Note: the PDK is modified. The flow below ran on ASAP7 with modified .lib files, in which the cells' delays, pin capacitances and power were randomly rescaled. The results are therefore not those of the original ASAP7. The other PDK files (.lef, .gds, wire RC) are unchanged.

[src/rtl/pu_irq_sequencer_pkg.sv]
// pu_irq_sequencer_pkg : shared types and helpers for the PU interrupt sequencer
// Revision 1.0
`default_nettype none

package pu_irq_sequencer_pkg;

  localparam int RETRY_W = 8;
  localparam int MAX_EXT = 16;

  typedef enum logic [1:0] {
    ST_AWAKE = 2'd0,
    ST_WAKE  = 2'd1,
    ST_WAIT  = 2'd2
  } wake_state_t;

  // Isolates the lowest set bit: v & -v
  function automatic logic [MAX_EXT-1:0] lowest_onehot(input logic [MAX_EXT-1:0] v);
    return v & (~v + MAX_EXT'(1));
  endfunction

endpackage

`default_nettype wire

[src/rtl/pu_irq_wake_fsm.sv]
// pu_irq_wake_fsm : wakes a sleeping PU, re-pulsing wakeup on timeout and counting retries
// Revision 1.0
`default_nettype none

module pu_irq_wake_fsm
  import pu_irq_sequencer_pkg::*;
#(
  parameter int WAKE_TIMEOUT = 16
) (
  input  logic               clk,
  input  logic               reset,
  input  logic               sleep,
  input  logic               work,
  output logic               wakeup,
  output logic [RETRY_W-1:0] wake_retries
);

  localparam int TMR_W = $clog2(WAKE_TIMEOUT + 1);

  wake_state_t      state;
  wake_state_t      state_nxt;
  logic [TMR_W-1:0] timer;
  logic             load;
  logic             tick;
  logic             retry;

  always_ff @(posedge clk or negedge reset) begin
    if (!reset) begin
      state        <= ST_AWAKE;
      timer        <= '0;
      wake_retries <= '0;
    end else begin
      state <= state_nxt;
      if (load)
        timer <= TMR_W'(WAKE_TIMEOUT);
      else if (tick)
        timer <= timer - TMR_W'(1);
      if (retry && (wake_retries != '1))
        wake_retries <= wake_retries + RETRY_W'(1);
    end
  end

  always_comb begin
    state_nxt = state;
    load      = 1'b0;
    tick      = 1'b0;
    retry     = 1'b0;
    wakeup    = 1'b0;
    case (state)
      ST_AWAKE: begin
        if (sleep && work)
          state_nxt = ST_WAKE;
      end
      ST_WAKE: begin
        wakeup    = 1'b1;
        load      = 1'b1;
        state_nxt = ST_WAIT;
      end
      ST_WAIT: begin
        // The PU coming out of sleep takes priority over an expiring timer
        if (!sleep) begin
          state_nxt = ST_AWAKE;
        end else if (timer == '0) begin
          state_nxt = ST_WAKE;
          retry     = 1'b1;
        end else begin
          tick = 1'b1;
        end
      end
      default: state_nxt = ST_AWAKE;
    endcase
  end

endmodule

`default_nettype wire

[src/rtl/pu_irq_sequencer.sv]
// pu_irq_sequencer : latches external interrupts, counts doorbells, drives PU request/wakeup lines
// Revision 1.0
`default_nettype none

module pu_irq_sequencer
  import pu_irq_sequencer_pkg::*;
#(
  parameter int NUM_EXT      = 4,
  parameter int DB_CNT_W     = 4,
  parameter int WAKE_TIMEOUT = 16
) (
  input  logic                clk,
  input  logic                reset,
  input  logic [NUM_EXT-1:0]  ext_src,
  input  logic [NUM_EXT-1:0]  ext_mask,
  input  logic                db_ring,
  input  logic                wake_req,
  input  logic                sleep,
  input  logic                doorbell_ack,
  input  logic                ext_input_ack,
  output logic                doorbell,
  output logic                ext_input,
  output logic                wakeup,
  output logic [NUM_EXT-1:0]  ext_pending,
  output logic [DB_CNT_W-1:0] db_count,
  output logic [RETRY_W-1:0]  wake_retries
);

  localparam logic [DB_CNT_W-1:0] DB_MAX = '1;

  logic [NUM_EXT-1:0] src_q;
  logic [NUM_EXT-1:0] rise;
  logic [NUM_EXT-1:0] clr;
  logic               ext_ack_fire;
  logic               db_inc;
  logic               db_dec;
  logic               work;

  assign rise         = ext_src & ~src_q & ~ext_mask;
  assign ext_ack_fire = ext_input_ack & ext_input;
  assign clr          = ext_ack_fire ? NUM_EXT'(lowest_onehot(MAX_EXT'(ext_pending))) : '0;
  assign db_dec       = doorbell_ack & doorbell;
  assign db_inc       = db_ring & (db_count != DB_MAX);
  assign work         = (ext_pending != '0) || (db_count != '0) || wake_req;

  always_ff @(posedge clk or negedge reset) begin
    if (!reset) begin
      src_q       <= '0;
      ext_pending <= '0;
      ext_input   <= 1'b0;
      db_count    <= '0;
      doorbell    <= 1'b0;
    end else begin
      src_q       <= ext_src;
      // A fresh edge on the bit being retired re-latches it
      ext_pending <= (ext_pending & ~clr) | rise;
      ext_input   <= (ext_pending != '0) && !ext_ack_fire;
      // Ring and ack together leave the count alone, even when saturated
      if (db_inc && !db_dec)
        db_count <= db_count + DB_CNT_W'(1);
      else if (db_dec && !db_ring)
        db_count <= db_count - DB_CNT_W'(1);
      doorbell    <= (db_count != '0) && !db_dec;
    end
  end

  pu_irq_wake_fsm #(
    .WAKE_TIMEOUT (WAKE_TIMEOUT)
  ) u_wake_fsm (
    .clk          (clk),
    .reset        (reset),
    .sleep        (sleep),
    .work         (work),
    .wakeup       (wakeup),
    .wake_retries (wake_retries)
  );

endmodule

`default_nettype wire

[config.mk]
export PLATFORM = asap7
export DESIGN_NAME = pu_irq_sequencer
export DESIGN_NICKNAME = d
export VERILOG_FILES = /design/src/rtl/pu_irq_sequencer_pkg.sv /design/src/rtl/pu_irq_wake_fsm.sv /design/src/rtl/pu_irq_sequencer.sv
export SDC_FILE = /design/constraint.sdc
export NUM_CORES = 1
export LEC_CHECK = 0
export BC_NLDM_LIB_FILES = /design/modified/asap7sc7p5t_AO_RVT_FF_nldm_211120.lib /design/modified/asap7sc7p5t_INVBUF_RVT_FF_nldm_220122.lib /design/modified/asap7sc7p5t_OA_RVT_FF_nldm_211120.lib /design/modified/asap7sc7p5t_SIMPLE_RVT_FF_nldm_211120.lib /design/modified/asap7sc7p5t_SEQ_RVT_FF_nldm_220123.lib
export BUFFER_PORTS_ARGS = -buffer_cell BUFx2_ASAP7_75t_R
export CAP_MARGIN = 20
export CORE_MARGIN = 1
export CORE_UTILIZATION = 50
export CORNER = BC
export CTS_BUF_LIST = BUFx2_ASAP7_75t_R BUFx4_ASAP7_75t_R BUFx8_ASAP7_75t_R
export DETAILED_ROUTE_END_ITERATION = 10
export GPL_TIMING_DRIVEN = 0
export PLACE_DENSITY_LB_ADDON = 0.05
export SYNTH_ARGS = -nofsm -noshare
export SYNTH_HDL_FRONTEND = slang
export SYNTH_SLANG_ARGS = --single-unit
[constraint.sdc]
# times in ps, capacitances in fF
create_clock -name clk -period 180 [get_ports clk]
set_clock_uncertainty 5 [all_clocks]
set_input_delay 27 -clock clk [delete_from_list [all_inputs] [get_ports clk]]
set_output_delay 27 -clock clk [all_outputs]
set_load 0.5 [all_outputs]
[asap7_excerpts/config.mk]
# Excerpt of asap7/config.mk
# The design's config.mk overrides what is set with ?=.
export DONT_USE_CELLS          = *x1p*_ASAP7* *xp*_ASAP7*
export DONT_USE_CELLS          += SDF* ICG*
export IO_PLACER_H             ?= M4
export IO_PLACER_V             ?= M5
export PLACE_DENSITY ?= 0.60
export MIN_ROUTING_LAYER       ?= M2
export MIN_CLK_ROUTING_LAYER   ?= M4
export MAX_ROUTING_LAYER       ?= M7
[asap7_excerpts/tech.lef]
# Excerpt of asap7/lef/asap7_tech_1x_201209.lef
LAYER M2
  TYPE ROUTING ;
  DIRECTION HORIZONTAL ;
  WIDTH 0.018 ;
  PITCH 0.045 0.036 ;
END M2
LAYER M3
  TYPE ROUTING ;
  DIRECTION VERTICAL ;
  PITCH 0.036 ;
  WIDTH 0.018 ;
END M3
LAYER M4
  TYPE ROUTING ;
  DIRECTION HORIZONTAL ;
  PITCH 0.048 ;
  WIDTH 0.024 ;
END M4
LAYER M5
  TYPE ROUTING ;
  DIRECTION VERTICAL ;
  PITCH 0.048 ;
  WIDTH 0.024 ;
END M5
LAYER M6
  TYPE ROUTING ;
  DIRECTION HORIZONTAL ;
  PITCH 0.064 ;
  WIDTH 0.032 ;
END M6
LAYER M7
  TYPE ROUTING ;
  DIRECTION VERTICAL ;
  PITCH 0.064 ;
  WIDTH 0.032 ;
  TYPE ROUTING ;
  DIRECTION VERTICAL ;
END M7
# Excerpt of asap7/lef/asap7sc7p5t_28_R_1x_220121a.lef
SITE asap7sc7p5t
  CLASS CORE ;
  SIZE 0.054 BY 0.270 ;
END asap7sc7p5t
[asap7_excerpts/setRC.tcl]
# Excerpt of asap7/setRC.tcl
# kohm/um and fF/um, for estimates until the routed wires are extracted.
set_layer_rc -layer M2 -resistance 4.62311E-02 -capacitance 1.84542E-01
set_layer_rc -layer M3 -resistance 3.63251E-02 -capacitance 1.53955E-01
set_layer_rc -layer M4 -resistance 2.03083E-02 -capacitance 1.89434E-01
set_layer_rc -layer M5 -resistance 1.93005E-02 -capacitance 1.71593E-01
set_layer_rc -layer M6 -resistance 1.18619E-02 -capacitance 1.76146E-01
set_layer_rc -layer M7 -resistance 1.25311E-02 -capacitance 1.47030E-01
set_wire_rc -signal -resistance 3.23151E-02 -capacitance 1.73323E-01
set_wire_rc -clock -resistance 5.13971E-02 -capacitance 1.44549E-01
[asap7_excerpts/modified/cells.lib]
/* Modified .lib (not the original ASAP7 values) */
/* An excerpt, not the whole library; the values are the modified ones that the flow read. It holds,
   for a selection of cell families, the type with the most instances after synthesis (run 1). It
   also covers part of the worst setup path after layout (run 1). Some of that path's arcs have
   their delay table, with only the index points near the path's slews and loads. Further tables are
   examples, with their first few index points only. Units and nominal conditions, the same in each
   file, are given once. Everything else is left out. */
/* /design/modified/asap7sc7p5t_AO_RVT_FF_nldm_211120.lib (modified) */
library (asap7sc7p5t_AO_RVT_FF_nldm_211120) {
  delay_model : table_lookup;
  capacitive_load_unit (1,ff);
  leakage_power_unit : "1pW";
  time_unit : "1ps";
  voltage_unit : "1V";
  nom_voltage : 0.77;
  lu_table_template (delay_template_7x7_x1) {
    variable_1 : input_net_transition;
    variable_2 : total_output_net_capacitance;
  }
  cell (AOI21x1_ASAP7_75t_R) {
    area : 0.11664;
    leakage_power () {
      value : 96.9511;
    }
    pin (Y) {
      direction : output;
      function : "(!A1 * !B) + (!A2 * !B)";
      max_capacitance : 23.04;
      timing () {
        related_pin : "A1";
        timing_sense : negative_unate;
        timing_type : combinational;
        cell_rise (delay_template_7x7_x1) {
          index_1 ("5, 10, 20");
          index_2 ("0.36, 0.72");
          values ( \
            "3.40184, 3.99249", \
            "3.93776, 4.59438", \
            "4.67098, 5.42706" \
          );
        }
      }
    }
    pin (A1) {
      direction : input;
      capacitance : 1.21499;
    }
    pin (A2) {
      direction : input;
      capacitance : 1.06797;
    }
    pin (B) {
      direction : input;
      capacitance : 1.21679;
    }
  }
}
/* /design/modified/asap7sc7p5t_INVBUF_RVT_FF_nldm_220122.lib (modified) */
library (asap7sc7p5t_INVBUF_RVT_FF_nldm_211120) {
  lu_table_template (delay_template_7x7_x1) {
    variable_1 : input_net_transition;
    variable_2 : total_output_net_capacitance;
  }
  power_lut_template (power_template_7x7_x1) {
    variable_1 : input_transition_time;
    variable_2 : total_output_net_capacitance;
  }
  cell (BUFx3_ASAP7_75t_R) {
    area : 0.08748;
    leakage_power () {
      value : 224.4;
    }
    pin (Y) {
      direction : output;
      function : "A";
      max_capacitance : 92.16;
      timing () {
        related_pin : "A";
        timing_sense : positive_unate;
        timing_type : combinational;
        cell_rise (delay_template_7x7_x1) {
          index_1 ("5, 10, 20");
          index_2 ("1.44, 2.88, 5.76");
          values ( \
            "12.643, 14.4651, 17.6237", \
            "14.3093, 16.1076, 19.2542", \
            "17.2498, 19.0696, 22.2299" \
          );
        }
      }
    }
    pin (A) {
      direction : input;
      capacitance : 0.742059;
    }
  }
  cell (INVx1_ASAP7_75t_R) {
    area : 0.04374;
    leakage_power () {
      value : 50.8813;
    }
    pin (Y) {
      direction : output;
      function : "!A";
      max_capacitance : 46.08;
      timing () {
        related_pin : "A";
        timing_sense : negative_unate;
        timing_type : combinational;
        cell_rise (delay_template_7x7_x1) {
          index_1 ("5, 10");
          index_2 ("0.72, 1.44, 2.88");
          values ( \
            "3.1918, 4.40543, 6.78193", \
            "4.1001, 5.43889, 7.80468" \
          );
        }
      }
      internal_power () {
        related_pin : "A";
        rise_power (power_template_7x7_x1) {
          index_1 ("5, 10, 20");
          index_2 ("0.72, 1.44, 2.88");
          values ( \
            "0.117086, 0.120587, 0.123461", \
            "0.112733, 0.114841, 0.116974", \
            "0.114254, 0.115077, 0.115764" \
          );
        }
      }
    }
    pin (A) {
      direction : input;
      capacitance : 0.704227;
    }
  }
}
/* /design/modified/asap7sc7p5t_OA_RVT_FF_nldm_211120.lib (modified) */
library (asap7sc7p5t_OA_RVT_FF_nldm_211120) {
  lu_table_template (delay_template_7x7_x1) {
    variable_1 : input_net_transition;
    variable_2 : total_output_net_capacitance;
  }
  cell (OAI21x1_ASAP7_75t_R) {
    area : 0.11664;
    leakage_power () {
      value : 126.373;
    }
    pin (Y) {
      direction : output;
      function : "(!A1 * !A2) + (!B)";
      max_capacitance : 46.08;
      timing () {
        related_pin : "A1";
        timing_sense : negative_unate;
        timing_type : combinational;
        cell_rise (delay_template_7x7_x1) {
          index_1 ("5, 10, 20");
          index_2 ("0.72, 1.44");
          values ( \
            "4.57446, 5.72402", \
            "5.47771, 6.60924", \
            "6.98514, 8.3847" \
          );
        }
      }
    }
    pin (A1) {
      direction : input;
      capacitance : 1.62337;
    }
    pin (A2) {
      direction : input;
      capacitance : 1.41339;
    }
    pin (B) {
      direction : input;
      capacitance : 1.80635;
    }
  }
}
/* /design/modified/asap7sc7p5t_SIMPLE_RVT_FF_nldm_211120.lib (modified) */
library (asap7sc7p5t_SIMPLE_RVT_FF_nldm_250407) {
  lu_table_template (delay_template_7x7) {
    variable_1 : input_net_transition;
    variable_2 : total_output_net_capacitance;
  }
  power_lut_template (power_template_7x7) {
    variable_1 : input_transition_time;
    variable_2 : total_output_net_capacitance;
  }
  cell (AND4x1_ASAP7_75t_R) {
    area : 0.10206;
    cell_leakage_power : 49.8962;
    leakage_power () {
      value : 49.8962;
    }
    pin (Y) {
      direction : output;
      function : "(A * B * C * D)";
      max_capacitance : 46.08;
    }
    pin (A) {
      direction : input;
      capacitance : 0.749653;
    }
    pin (B) {
      direction : input;
      capacitance : 0.699799;
    }
    pin (C) {
      direction : input;
      capacitance : 0.697807;
    }
    pin (D) {
      direction : input;
      capacitance : 0.718264;
    }
  }
  cell (AND4x2_ASAP7_75t_R) {
    area : 0.11664;
    pin (Y) {
      direction : output;
      function : "(A * B * C * D)";
      max_capacitance : 92.16;
      timing () {
        related_pin : "B";
        timing_sense : positive_unate;
        timing_type : combinational;
        cell_rise (delay_template_7x7) {
          index_1 ("20, 40");
          index_2 ("1.44, 2.88");
          values ( \
            "28.6013, 31.9327", \
            "32.4256, 35.8196" \
          );
        }
      }
      timing () {
        related_pin : "D";
        timing_sense : positive_unate;
        timing_type : combinational;
        cell_rise (delay_template_7x7) {
          index_1 ("10, 20, 40");
          index_2 ("1.44, 2.88, 5.76");
          values ( \
            "27.4537, 30.7921, 36.2239", \
            "28.5222, 31.8566, 37.2865", \
            "30.203, 33.5734, 39.0552" \
          );
        }
      }
    }
    pin (A) {
      direction : input;
      capacitance : 0.748807;
    }
    pin (B) {
      direction : input;
      capacitance : 0.699552;
    }
    pin (C) {
      direction : input;
      capacitance : 0.696958;
    }
    pin (D) {
      direction : input;
      capacitance : 0.717172;
    }
  }
  cell (AND5x2_ASAP7_75t_R) {
    area : 0.2916;
    pin (Y) {
      direction : output;
      function : "(A * B * C * D * E)";
      max_capacitance : 368.64;
      timing () {
        related_pin : "A";
        timing_sense : positive_unate;
        timing_type : combinational;
        cell_rise (delay_template_7x7) {
          index_1 ("10, 20");
          index_2 ("5.76, 11.52");
          values ( \
            "30.8306, 40.101", \
            "33.3743, 42.6189" \
          );
        }
      }
    }
    pin (A) {
      direction : input;
      capacitance : 1.23876;
    }
    pin (B) {
      direction : input;
      capacitance : 1.184;
    }
    pin (C) {
      direction : input;
      capacitance : 1.22024;
    }
    pin (D) {
      direction : input;
      capacitance : 1.18228;
    }
    pin (E) {
      direction : input;
      capacitance : 1.16892;
    }
  }
  cell (FAx1_ASAP7_75t_R) {
    area : 0.20412;
    cell_leakage_power : 154.156;
    leakage_power () {
      value : 154.156;
    }
    pin (CON) {
      direction : output;
      function : "(!A * !B) + (!A * !CI) + (!B * !CI)";
      max_capacitance : 46.08;
      timing () {
        related_pin : "A";
        timing_sense : negative_unate;
        timing_type : combinational;
        cell_rise (delay_template_7x7) {
          index_1 ("5, 10, 20");
          index_2 ("0.72, 1.44");
          values ( \
            "9.83227, 12.4782", \
            "10.7803, 13.4351", \
            "12.5145, 15.1691" \
          );
        }
      }
    }
    pin (SN) {
      direction : output;
      function : "(A * B * !CI) + (A * !B * CI) + (!A * B * CI) + (!A * !B * !CI)";
      max_capacitance : 46.08;
    }
    pin (A) {
      direction : input;
      capacitance : 1.98198;
    }
    pin (B) {
      direction : input;
      capacitance : 2.17472;
    }
    pin (CI) {
      direction : input;
      capacitance : 1.60175;
    }
  }
  cell (NAND2x1_ASAP7_75t_R) {
    area : 0.08748;
    cell_leakage_power : 59.8787;
    leakage_power () {
      value : 59.8787;
    }
    pin (Y) {
      direction : output;
      function : "(!A) + (!B)";
      max_capacitance : 46.08;
      timing () {
        related_pin : "A";
        timing_sense : negative_unate;
        timing_type : combinational;
        cell_rise (delay_template_7x7) {
          index_1 ("5, 10, 20");
          index_2 ("0.72, 1.44");
          values ( \
            "5.9713, 7.51304", \
            "7.23336, 8.78431", \
            "9.46661, 11.312" \
          );
        }
      }
    }
    pin (A) {
      direction : input;
      capacitance : 1.24083;
    }
    pin (B) {
      direction : input;
      capacitance : 1.24263;
    }
  }
  cell (NOR2x1_ASAP7_75t_R) {
    area : 0.08748;
    cell_leakage_power : 47.7078;
    leakage_power () {
      value : 47.7078;
    }
    pin (Y) {
      direction : output;
      function : "(!A * !B)";
      max_capacitance : 46.08;
      timing () {
        related_pin : "A";
        timing_sense : negative_unate;
        timing_type : combinational;
        cell_rise (delay_template_7x7) {
          index_1 ("5, 10, 20");
          index_2 ("0.72, 1.44");
          values ( \
            "6.93307, 8.86336", \
            "8.1784, 10.1703", \
            "9.78279, 12.1577" \
          );
        }
      }
    }
    pin (A) {
      direction : input;
      capacitance : 1.13302;
    }
    pin (B) {
      direction : input;
      capacitance : 1.14836;
    }
  }
  cell (OR4x1_ASAP7_75t_R) {
    area : 0.10206;
    cell_leakage_power : 64.1927;
    leakage_power () {
      value : 64.1927;
    }
    pin (Y) {
      direction : output;
      function : "(A) + (B) + (C) + (D)";
      max_capacitance : 46.08;
      timing () {
        related_pin : "A";
        timing_sense : positive_unate;
        timing_type : combinational;
        cell_rise (delay_template_7x7) {
          index_1 ("5, 10");
          index_2 ("0.72, 1.44");
          values ( \
            "8.45804, 10.2044", \
            "9.66655, 11.415" \
          );
        }
      }
    }
    pin (A) {
      direction : input;
      capacitance : 0.670069;
    }
    pin (B) {
      direction : input;
      capacitance : 0.625918;
    }
    pin (C) {
      direction : input;
      capacitance : 0.624581;
    }
    pin (D) {
      direction : input;
      capacitance : 0.643052;
    }
  }
  cell (TIEHIx1_ASAP7_75t_R) {
    area : 0.04374;
    cell_leakage_power : 1.11565;
    leakage_power () {
      value : 1.11565;
    }
    pin (H) {
      direction : output;
      function : "1";
    }
  }
  cell (XNOR2x2_ASAP7_75t_R) {
    area : 0.16038;
    cell_leakage_power : 125.036;
    leakage_power () {
      value : 125.036;
    }
    pin (Y) {
      direction : output;
      function : "(A * B) + (!A * !B)";
      max_capacitance : 92.16;
      timing () {
        related_pin : "B";
        timing_sense : non_unate;
        timing_type : combinational;
        cell_rise (delay_template_7x7) {
          index_1 ("10, 20");
          index_2 ("1.44, 2.88");
          values ( \
            "15.876, 17.5303", \
            "17.7991, 19.4523" \
          );
        }
      }
      internal_power () {
        related_pin : "B";
        rise_power (power_template_7x7) {
          index_1 ("5, 10");
          index_2 ("1.44, 2.88, 5.76");
          values ( \
            "0.98657, 1.00214, 1.01535", \
            "0.977145, 0.991783, 1.0058" \
          );
        }
      }
    }
    pin (A) {
      direction : input;
      capacitance : 1.04977;
    }
    pin (B) {
      direction : input;
      capacitance : 0.98391;
    }
  }
}
/* /design/modified/asap7sc7p5t_SEQ_RVT_FF_nldm_220123.lib (modified) */
library (asap7sc7p5t_SEQ_RVT_FF_nldm_220123) {
  lu_table_template (delay_template_7x7) {
    variable_1 : input_net_transition;
    variable_2 : total_output_net_capacitance;
  }
  power_lut_template (passive_power_template_7x1) {
    variable_1 : input_transition_time;
  }
  cell (DFFASRHQNx1_ASAP7_75t_R) {
    area : 0.37908;
    leakage_power () {
      value : 236.432;
    }
    pin (QN) {
      direction : output;
      function : "IQN";
      max_capacitance : 46.08;
      timing () {
        related_pin : "CLK";
        timing_sense : non_unate;
        timing_type : rising_edge;
        cell_rise (delay_template_7x7) {
          index_1 ("10, 20, 40, 80");
          index_2 ("0.72, 1.44, 2.88");
          values ( \
            "41.1511, 44.9411, 51.1817", \
            "44.0485, 47.8388, 54.079", \
            "48.2648, 52.0404, 58.2823", \
            "53.7568, 57.551, 63.789" \
          );
        }
      }
    }
    pin (CLK) {
      direction : input;
      capacitance : 0.518247;
      internal_power () {
        when : "(!D * !RESETN * !SETN * !QN)";
        rise_power (passive_power_template_7x1) {
          index_1 ("5, 10");
          values ( \
            "0.237495, 0.234059" \
          );
        }
      }
    }
    pin (D) {
      direction : input;
      capacitance : 0.642132;
    }
    pin (RESETN) {
      direction : input;
      capacitance : 0.826996;
    }
    pin (SETN) {
      direction : input;
      capacitance : 1.19939;
    }
    ff (IQN,IQNN) {
      clear : "!SETN";
      clocked_on : "CLK";
      next_state : "!D";
      preset : "!RESETN";
    }
  }
}
Results with the modified .lib:
## The excerpt's cells in the synthesized netlist (run 1)

Instances and area:

| library cell | number | area of all instances (µm²) |
|---|---|---|
| DFFASRHQNx1 | 29 | 10.993 |
| INVx1 | 29 | 1.268 |
| NAND2x1 | 9 | 0.787 |
| XNOR2x2 | 7 | 1.123 |
| NOR2x1 | 7 | 0.612 |
| AOI21x1 | 6 | 0.700 |
| AND4x1 | 5 | 0.510 |
| OR4x1 | 4 | 0.408 |
| AND4x2 | 3 | 0.350 |
| OAI21x1 | 3 | 0.350 |
| AND5x2 | 1 | 0.292 |
| FAx1 | 1 | 0.204 |
| BUFx3 | 1 | 0.087 |
| TIEHIx1 | 1 | 0.044 |
| types not in the excerpt (14) | 32 | 3.280 |
| total | 138 | 21.010 |

## Cell delays on the worst setup path of the routed design (run 1)

Extracted parasitics: loads include the wires, and delays are computed at the effective capacitance, not at the whole load.

- Kind: flip-flop to flip-flop
- Launch clock arrival: 40.1 ps

Arcs:

| library cell | arc | edge in and out | wire delay to the input (ps) | slew at the input (ps) | fanout | output load (fF) | arc delay (ps) | arrival at the output (ps) |
|---|---|---|---|---|---|---|---|---|
| DFFASRHQNx1 | CLK->QN | rise->rise | 0.0 | 23.4 | 3 | 2.41 | 52.7 | 92.8 |
| AND4x2 | D->Y | rise->rise | 0.2 | 26.5 | 2 | 2.37 | 31.1 | 124.1 |
| AND5x2 | A->Y | rise->rise | 0.3 | 15.4 | 6 | 5.40 | 31.3 | 155.8 |
| AND4x2 | B->Y | rise->rise | 0.4 | 25.1 | 2 | 2.20 | 31.3 | 187.5 |
| XNOR2x2 | B->Y | rise->rise | 0.1 | 14.7 | 1 | 0.73 | 16.0 | 203.6 |

- Arrival time: 203.6 ps
- Required time: 201.2 ps
- Setup slack: -2.4 ps

Results with the modified .lib:
==> results of run 1 <==
-- kinds of logic after synthesis --
logic type	after synthesis	share of synthesized area, %
XOR/XNOR	8	6.11
AO/OA/AOI/OAI	23	12.6
AND/OR/NAND/NOR	45	21.0
buffers and inverters	31	6.80
other	1	0.208
adder cells (fa/ha/maj)	1	0.972
flip-flops	29	52.3
-- flip-flops by register name (all words and copies together), names as in the netlist --
register,flops
doorbell,1
u_wake_fsm.state,2
ext_pending,4
db_count,4
ext_input,1
u_wake_fsm.wake_retries,8
src_q,4
u_wake_fsm.timer,5
-- worst min path at each step --
stage                    start              to  slack, ps  cells past startpoint
floorplan                reset     db_count[0]          4                      0
global placement    ext_src[3]        src_q[3]         24                      1
finish              ext_src[1]  ext_pending[1]          2                      3
detailed placement  ext_src[1]        src_q[1]         25                      1
CTS                 ext_src[3]  ext_pending[3]        0.1                      3
global route        ext_src[1]  ext_pending[1]        0.1                      3
-- per-layer routing --
metal | share of wire (%) | up-vias | global-route usage (%)
M1 | - | 630 | -
M2 | 34 | 884 | 14.7
M3 | 52 | 99 | 15.4
M4 | 9.5 | 20 | 3.51
M5 | 3.9 | 0 | 2.19
M6 | 0 | 0 | 0
M7 | 0 | - | 0
-- worst max-delay path: stages (launching register included) --
cell,delay (ps)
DFFASRHQNx1,53
AND4x2,31
AND5x2,31
AND4x2,31
XNOR2x2,16
-- per-stage QoR --
stage / setup WS, ps / TNS, ps / utilization, % / instance area (µm²)
CTS: -4.96 / -4.96 / 72.3 / 28.9
global placement: -11.5 / -39.9 / 65.5 / 26.2
finish: -2.37 / -2.37 / 74.1 / 29.6
floorplan: -5.98 / -15.6 / - / 22.4
detailed placement: -13.4 / -45.8 / 65.5 / 26.2
global route: -5.04 / -5.04 / 74.1 / 29.6
-- layout by cell type, fill, tap and decap left out, types with 2 or more instances in the layout --
master | synthesis | final
AO32x1 | 2 | 2
AND3x1 | 5 | 4
INVx2 | 0 | 3
AOI21x1 | 6 | 6
OA211x2 | 2 | 2
OR3x1 | 2 | 2
DFFASRHQNx1 | 29 | 29
OAI22x1 | 2 | 2
NAND2x1 | 9 | 8
OR2x2 | 3 | 3
AND4x1 | 5 | 5
OR4x1 | 4 | 4
AND5x1 | 2 | 2
TIEHIx1 | 1 | 29
OAI21x1 | 3 | 3
AND2x2 | 4 | 4
BUFx2 | 1 | 60
XNOR2x2 | 7 | 7
BUFx3 | 1 | 15
AND4x2 | 3 | 3
AO21x1 | 4 | 4
OA21x2 | 2 | 2
NOR2x1 | 7 | 7
INVx1 | 29 | 28
-- report_power, final --
| group | switching, mW | total [mW] | internal, mW |
|---|---|---|---|
| Sequential | 0.0650 | 0.293 | 0.228 |
| Clock | 0.0866 | 0.119 | 0.0320 |
| Combinational | 0.234 | 0.412 | 0.178 |
| Total | 0.386 | 0.824 | 0.438 |
-- layout make-up --
type | count | area [µm²]
Timing Repair Buffer | 68 | 5.16
Tap cell | 46 | 1.34
Buffer | 2 | 0.233
Inverter | 29 | 1.28
Tie cell | 29 | 1.27
Fill cell | 219 | 10.4
Multi-Input combinational cell | 77 | 8.72
Sequential cell | 29 | 11.0
Clock buffer | 6 | 0.437
Clock inverter | 2 | 0.117
-- repair_timing --
item                                   CTS  global route
endpoints found under the hold margin   39             2
cloned                                   0             0
setup endpoints to repair                9             5
gates resized for setup                  2             1
hold buffers                            19             2
setup buffers                            8             6
pin swaps                                3             2
==> run_results.csv, run 1 <==
group,metric,value,unit
die,fp.dieW,8.48,µm
final_layout,syn2layout_area_growth,40.7,%
synthesis,async_reset_ff_share,100,%
die,std_cell_rows,23,
worst_setup_path,path_max_fanout,6,
worst_setup_path,worstPathArrival,204,ps
synthesis,syn_area_per_cell,0.152,µm²
cts,cts_tree,"done",
pwr,leakage,19.1,nW
worst_setup_path,timing.critical_path.to,"u_wake_fsm.wake_retries[4]",
grt,first_global_vias,1549,
die,coreArea,39.9,µm²
grt,grt_max_degree,30,
job,maxCapViolCount,0,
worst_setup_path,ff2ff_setup_slack,-2,ps
drt,drc,0,
synthesis,synth_commonest_cells,"DFFASRHQNx1, INVx1, NAND2x1",
grt,grt_overflow,0,
timing,relSlewSlack,67.0,%
placed_design,dp_cells,245,
cts,clock_path_buffers,2,
timing,slew_violations,0,
die,io_pins,34,
drt,wl_m2,133,µm
status,status,"finished, violations left",
worst_setup_path,start_kind,"flop",
timing,worst_hold_slack,1.85,ps
drt,drt_iter0_drc,27,
worst_setup_path,startpoint,"u_wake_fsm.timer[2]",
timing,period_minus_slack,182,ps
synthesis,yosys_warnings,1,
drt,wirelength,389,µm
placed_design,routabilityCongestion,0.508,
drt,routed_via_density,5.67,
cts,cts_root_buffer,"BUFx2",
synthesis,synth_top_cell_by_area,"DFFASRHQNx1",
cts,clkTransAtPathRegs,23,ps
synthesis,synthCells,138,
cts,insertion_delay,40,ps
die,dieArea,71.9,µm²
final_layout,layout.nets,257,
worst_setup_path,rr_startpoint,"u_wake_fsm.timer[2]",
synthesis,netlist_area,21.0,µm²
worst_setup_path,crit_required,201,ps
drt,ant_nets,0,
final_layout,num_antenna_cells,0,
worst_setup_path,reg2reg_depth,4,
pwr,p_per_area,27900,nW/µm²
cts,htreeDepth,2,
drt,wl_m4,37,µm
worst_setup_path,r2r-end,"u_wake_fsm.wake_retries[4]",
die,start_util,52.7,%
grt,grt_first_pass_wirelength,654,µm
drt,wl_per_cell,1.35,µm
grt,grt_usage,7.31,%
drt,wl_m3,202,µm
synthesis,synth_area_leaders,"DFFASRHQNx1, INVx1, XNOR2x2",
timing,rsz0062_at_grt,"true",
die,die_h,8.48,µm
cts,cts.sinks,29,
timing,layout_setup_ws,-2.37,ps
timing,period_share,101,%
synthesis,ys.flop_type,"DFFASRHQNx1",
status,violations,"setup timing",
synthesis,ys_seq_elements,29,
pwr,finalPower,0.824,mW
placed_design,portBuffers,33,
cts,cts_buffers,5,
synthesis,yosysUniqueCellTypes,28,
final_layout,drive_gt1_share,43.0,%
pwr,ir_drop,8.98,mV
synthesis,yosysSeqAreaShare,52.3,%
timing,max_freq,5480,MHz
placed_design,place_hpwl,278,µm
timing,tightest_slew,105,ps
timing,hold_viol_final,0,
worst_setup_path,cp-end-kind,"flop",
drt,drtPass1Iterations,3,
drt,via_count,1633,
synthesis,synth_top_area_share,52.3,%
final_layout,instances_no_fill,288,
hold_path,hp-class,"input pin to flop",
worst_setup_path,path_class,"flop to flop",
timing,setup_viol,1,
(Power assumes the default switching activity.)
==> inputs of run 2 (changes only) <==
==> constraint.sdc (replaced) <==
# times in ps, capacitances in fF
create_clock -name clk -period 190 [get_ports clk]
set_clock_uncertainty 5 [all_clocks]
set_input_delay 28.5 -clock clk [delete_from_list [all_inputs] [get_ports clk]]
set_output_delay 28.5 -clock clk [all_outputs]
set_load 0.5 [all_outputs]
Results with the modified .lib:
==> run_results.csv, run 2 (same netlist as run 1, synthesis figures left out) <==
group,metric,value,unit
cts,cts_tree,"done",
worst_setup_path,start_kind,"flop",
final_layout,regArea,11.0,µm²
drt,drt_iter0_drc,14,
worst_setup_path,path_class,"flop to flop",
pwr,leakage,18.0,nW
drt,ant_nets,0,
timing,tns,0,ps
pwr,switching_share,46.9,%
grt,grt_max_degree,30,
grt,grt_usage,7.09,%
final_layout,layout.nets,251,
placed_design,dp_cells,245,
final_layout,multiInputGateArea,8.54,µm²
drt,drc,0,
die,io_pins,34,
timing,tightest_slew,104,ps
die,start_util,52.7,%
drt,wirelength,394,µm
drt,via_count,1605,
cts,htreeDepth,2,
final_layout,syn2layout_area_growth,37.2,%
pwr,p_int,0.411,mW
pwr,p_per_area,26900,nW/µm²
pwr,ir_drop,8.30,mV
worst_setup_path,crit_required,214,ps
pwr,p_sw,0.363,mW
placed_design,portBuffers,33,
worst_setup_path,ff2ff_setup_slack,2,ps
timing,max_freq,5320,MHz
placed_design,routabilityCongestion,0.542,
final_layout,instances_no_fill,282,
timing,relSlewSlack,67.4,%
final_layout,largest_register,"u_wake_fsm.wake_retries",
timing,hold_viol_final,0,
cts,cts_root_buffer,"BUFx2",
hold_path,hp-class,"input pin to flop",
die,die_h,8.48,µm
grt,first_global_vias,1540,
worst_setup_path,path_max_fanout,5,
final_layout,nFillCells,203,
die,dieArea,71.9,µm²
job,maxCapViolCount,0,
final_layout,final_cell_mix,"BUFx2, INVx1, DFFASRHQNx1, TIEHIx1, BUFx3",
drt,drtPass1Iterations,3,
drt,wl_per_cell,1.40,µm
worst_setup_path,worstPathArrival,212,ps
final_layout,drive_gt1_share,40.3,%
die,coreArea,39.9,µm²
cts,clkTransAtPathRegs,24,ps
timing,period_minus_slack,188,ps
final_layout,largest_reg_flops,8,
die,fp.dieW,8.48,µm
cts,cts_buffers,5,
timing,slew_violations,0,
cts,cts.sinks,29,
pwr,combinationalPowerShare,48.8,%
pwr,seqPwrFrac,36.7,%
grt,grt_first_pass_wirelength,629,µm
worst_setup_path,cp-end-kind,"flop",
pwr,pwr-share-clk,14.4,%
final_layout,num_antenna_cells,0,
cts,clock_path_buffers,2,
timing,worst_hold_slack,1.95,ps
timing,period_share,99.0,%
final_layout,reg_top3,"u_wake_fsm.wake_retries (8), u_wake_fsm.timer (5)",
grt,grt_overflow,0,
die,std_cell_rows,23,
drt,routed_via_density,5.69,
final_layout,final_common_cell,"BUFx2",
status,status,"completed",
timing,setup_viol,0,
cts,insertion_delay,41,ps
placed_design,place_hpwl,282,µm
[run 2: per-layer routing]
metal	vias up	track usage (%)	wire, µm
M1	618	-	-
M2	868	13.5	128
M3	92	14.7	203
M4	27	2.74	37
M5	0	4.00	24
M6	0	0	0
M7	-	0	0
[run 2: path summary, 6_finish.rpt]
path                             start                  end  cells past startpoint
min reg2reg                   src_q[0]       ext_pending[0]                      2
max reg2reg                db_count[0]          db_count[2]                      7
max                        db_count[0]          db_count[2]                      7
min in group asynchronous        reset       ext_pending[3]                      2
min                         ext_src[3]       ext_pending[3]                      3
max in group asynchronous        reset  u_wake_fsm.timer[3]                      2
[run 2: cell type report]
type,instances,share of cell area [%]
inverter,29,4.40
tie,29,4.40
buffer,2,0.607
sequential,29,38.1
clock buffer,6,1.52
timing repair buffer,62,16.2
tap,46,4.65
multi-input combinational,77,29.6
clock inverter,2,0.405
[run 2: worst max-delay path: stages (launching register included)]
cell and delay, ps:
DFFASRHQNx1 63, OR4x1 26, OA211x2 15, BUFx3 18
FAx1 19, OA211x2 14, AO21x1 6, AO22x1 8
[run 2: through the flow]
stage                     util (%)  instance area, µm²  total power, mW  setup slack, ps
after detailed placement      65.1                26.0            0.612            -6.23
after floorplan                  -                22.2            0.530           0.0796
after global routing          72.2                28.8            0.806            -1.13
final                         72.2                28.8            0.774             1.97
after global placement        65.1                26.0            0.603            -5.18
after CTS                     70.7                28.2            0.746            0.289
[run 2: what timing repair did]
item	4_1_cts	5_1_grt
endpoints found under the hold margin	31	0
hold buffers	18	0
resized for setup	1	0
pin swaps	1	1
cloned	0	0
setup endpoints to repair	6	2
setup buffers	4	7
[run 2: power groups by stage]
stage	combinational, mW	sequential (mW)	clock, mW
6_report	0.378	0.284	0.112
5_1_grt	0.398	0.289	0.119
4_1_cts	0.347	0.285	0.114
3_5_place_dp	0.302	0.309	0
3_3_place_gp	0.296	0.307	0
2_1_floorplan	0.231	0.299	0
==> inputs of run 3 (changes only) <==
--- a/config.mk
+++ b/config.mk
@@ -17,4 +17,6 @@
 export PLACE_DENSITY_LB_ADDON = 0.05
 export SYNTH_ARGS = -nofsm -noshare
 export SYNTH_HDL_FRONTEND = slang
+export SYNTH_HIERARCHICAL = 1
+export SYNTH_MINIMUM_KEEP_SIZE = 0
 export SYNTH_SLANG_ARGS = --single-unit
Results with the modified .lib:
==> run_results.csv, run 3 <==
group,metric,value,unit
final_layout,reg_top3,"u_wake_fsm/wake_retries (8), u_wake_fsm/timer (5)",
final_layout,regArea,11.0,µm²
drt,drtPass1Iterations,3,
worst_setup_path,path_class,"flop to flop",
die,io_pins,34,
final_layout,stdcell_area,29.8,µm²
timing,rsz0062_at_grt,"true",
timing,max_freq,5300,MHz
cts,cts.sinks,29,
worst_setup_path,critical_path.top_delay_family,"simple AND/OR/NAND/NOR gates",
worst_setup_path,critical_path_buf_inv_count,1,
worst_setup_path,path_cells,"BUFx6f, AND4x1, AND5x2, AND4x2, XNOR2x1",
drt,drc,0,
hold_path,holdCritStartpoint,"ext_src[3]",
die,coreArea,42.7,µm²
timing,slew_violations,0,
cts,insertion_delay,40,ps
worst_setup_path,rr_startpoint,"u_wake_fsm/timer[1]",
synthesis,syn_area_per_cell,0.150,µm²
timing,hold_viol_final,0,
hold_path,hp-class,"input pin to flop",
synthesis,yosysUniqueCellTypes,35,
drt,wl_per_cell,1.36,µm
worst_setup_path,path_max_fanout,6,
placed_design,place_hpwl,289,µm
final_layout,nFillCells,231,
cts,clkTransAtPathRegs,23,ps
final_layout,final_cell_mix,"BUFx2, INVx1, DFFASRHQNx1, TIEHIx1, BUFx3",
worst_setup_path,cp-end-kind,"flop",
worst_setup_path,worstPathArrival,210,ps
timing,setup_viol,0,
synthesis,ys.flop_type,"DFFASRHQNx1",
worst_setup_path,ff2ff_setup_slack,1,ps
final_layout,largest_reg_flops,8,
grt,grt_first_pass_wirelength,682,µm
die,die_h,8.64,µm
synthesis,synth_commonest_cells,"INVx1, DFFASRHQNx1, NAND2x1",
pwr,finalPower,0.942,mW
pwr,leakage,20.1,nW
synthesis,synth_area_leaders,"DFFASRHQNx1, INVx1, NAND2x1",
grt,grt_overflow,0,
synthesis,synth_most_common_cell,"INVx1",
worst_setup_path,start_kind,"flop",
synthesis,synth_top_area_share,49.9,%
timing,worst_hold_slack,2.88,ps
synthesis,async_reset_ff_share,100,%
synthesis,synth_top_cell_by_area,"DFFASRHQNx1",
synthesis,netlist_area,22.0,µm²
final_layout,syn2layout_area_growth,35.3,%
die,start_util,51.6,%
grt,grt_usage,7.01,%
drt,drt_iter0_drc,35,
synthesis,ys_seq_elements,29,
drt,ant_nets,0,
timing,relSlewSlack,67.1,%
drt,via_count,1683,
placed_design,portBuffers,33,
synthesis,synthCells,147,
cts,cts_root_buffer,"BUFx2",
drt,routed_via_density,5.82,
worst_setup_path,startpoint,"u_wake_fsm/timer[1]",
worst_setup_path,worst_path_largest_cell_delay,49,ps
final_layout,drive_gt1_share,37.8,%
synthesis,yosys_warnings,33,
placed_design,dpl_cell_area,27.0,µm²
timing,tns,0,ps
job,maxCapViolCount,0,
die,fp.dieW,8.64,µm
final_layout,utilization,69.8,%
grt,grt_max_degree,30,
drt,wirelength,393,µm
cts,cts_buffers,5,
timing,period_share,99.2,%
pwr,ir_drop,4.81,mV
die,std_cell_rows,24,
final_layout,layout.nets,256,
pwr,p_per_area,31600,nW/µm²
worst_setup_path,crit_slowest_cell,"DFFASRHQNx1",
final_layout,final_common_cell,"BUFx2",
final_layout,largest_register,"u_wake_fsm/wake_retries",
placed_design,routabilityCongestion,0.504,
final_layout,num_antenna_cells,0,
cts,cts_tree,"done",
final_layout,multiInputGateArea,9.01,µm²
cts,ctsResizeCount,0,
worst_setup_path,crit_required,211,ps
cts,htreeDepth,2,
die,dieArea,74.6,µm²
cts,clock_path_buffers,2,
status,status,"completed",
timing,period_minus_slack,189,ps
grt,first_global_vias,1624,
timing,tightest_slew,105,ps
synthesis,yosysSeqAreaShare,49.9,%
==> run 3: cell count changes in the layout (fill, tap and decap cells not counted), moves of 3 or more <==
cell	previous run	this run
AND2x2	4	1
XNOR2x2	7	4
BUFx6f	0	3
OA21x2	2	6
BUFx3	13	10
==> run 3: layout make-up <==
cell class	count	area share, %
tie cells	29	4.25
plain buffers	4	1.76
multi-input cells	80	30.2
clock inverters	1	0.196
inverters	32	4.74
clock buffers	7	2.40
well taps	48	4.69
repair buffers	59	14.9
flip-flops and latches	29	36.9
==> run 3: cell families after synthesis <==
kind of cell             synth area share (%)
adder cells (fa/ha/maj)                 0.927
AO/OA/AOI/OAI                            14.8
other                                   0.397
flip-flops                               49.9
XOR/XNOR                                 4.50
AND/OR/NAND/NOR                          20.7
buffers and inverters                    8.80
==> run 3: worst paths after layout <==
path | end | depth (start not counted)
max | u_wake_fsm/wake_retries[2] | 5
min | ext_pending[3] | 3
max reg2reg | u_wake_fsm/wake_retries[2] | 5
min reg2reg | ext_pending[1] | 1
max in group asynchronous | u_wake_fsm/wake_retries[4] | 2
min in group asynchronous | u_wake_fsm/wake_retries[2] | 2
==> run 3: where the power goes <==
group          leakage, nW  internal [mW]  switching (mW)  total (mW)
clock network        0.948         0.0556          0.0803       0.136
logic                 14.9          0.198           0.282       0.481
registers             4.31          0.237          0.0884       0.325
total                 20.1          0.490           0.451       0.942
==> run 3: worst register-to-register path, stage delays in order, from the launching register on <==
cell and delay (ps):
DFFASRHQNx1 49, BUFx6f 16, AND4x1 26, AND5x2 32
AND4x2 34, XNOR2x1 12
==> run 3: timing repair <==
| action | CTS | global route |
|---|---|---|
| setup buffers | 6 | 3 |
| endpoints found under the hold margin | 36 | 1 |
| pin swaps | 1 | 2 |
| hold buffers | 16 | 1 |
| setup endpoints to repair | 3 | 4 |
==> run 3: stage by stage <==
stage / std cells / setup slack [ps]
finish: 289 / 1.45
global route: 289 / -1.58
CTS: 285 / 1.66
detailed placement: 255 / -7.18
global placement: 255 / -5.69
floorplan: 174 / 0.0582
==> run 3: per-layer routing <==
layer	part of all wire (%)	vias up	wire length, µm	GRT usage (%)
M3	50	95	196	13.9
M4	9.2	20	36	3.21
M2	36	924	141	14.3
M7	0	-	0	0
M6	0	0	0	0
M5	4.8	0	19	3.08
M1	-	644	-	-
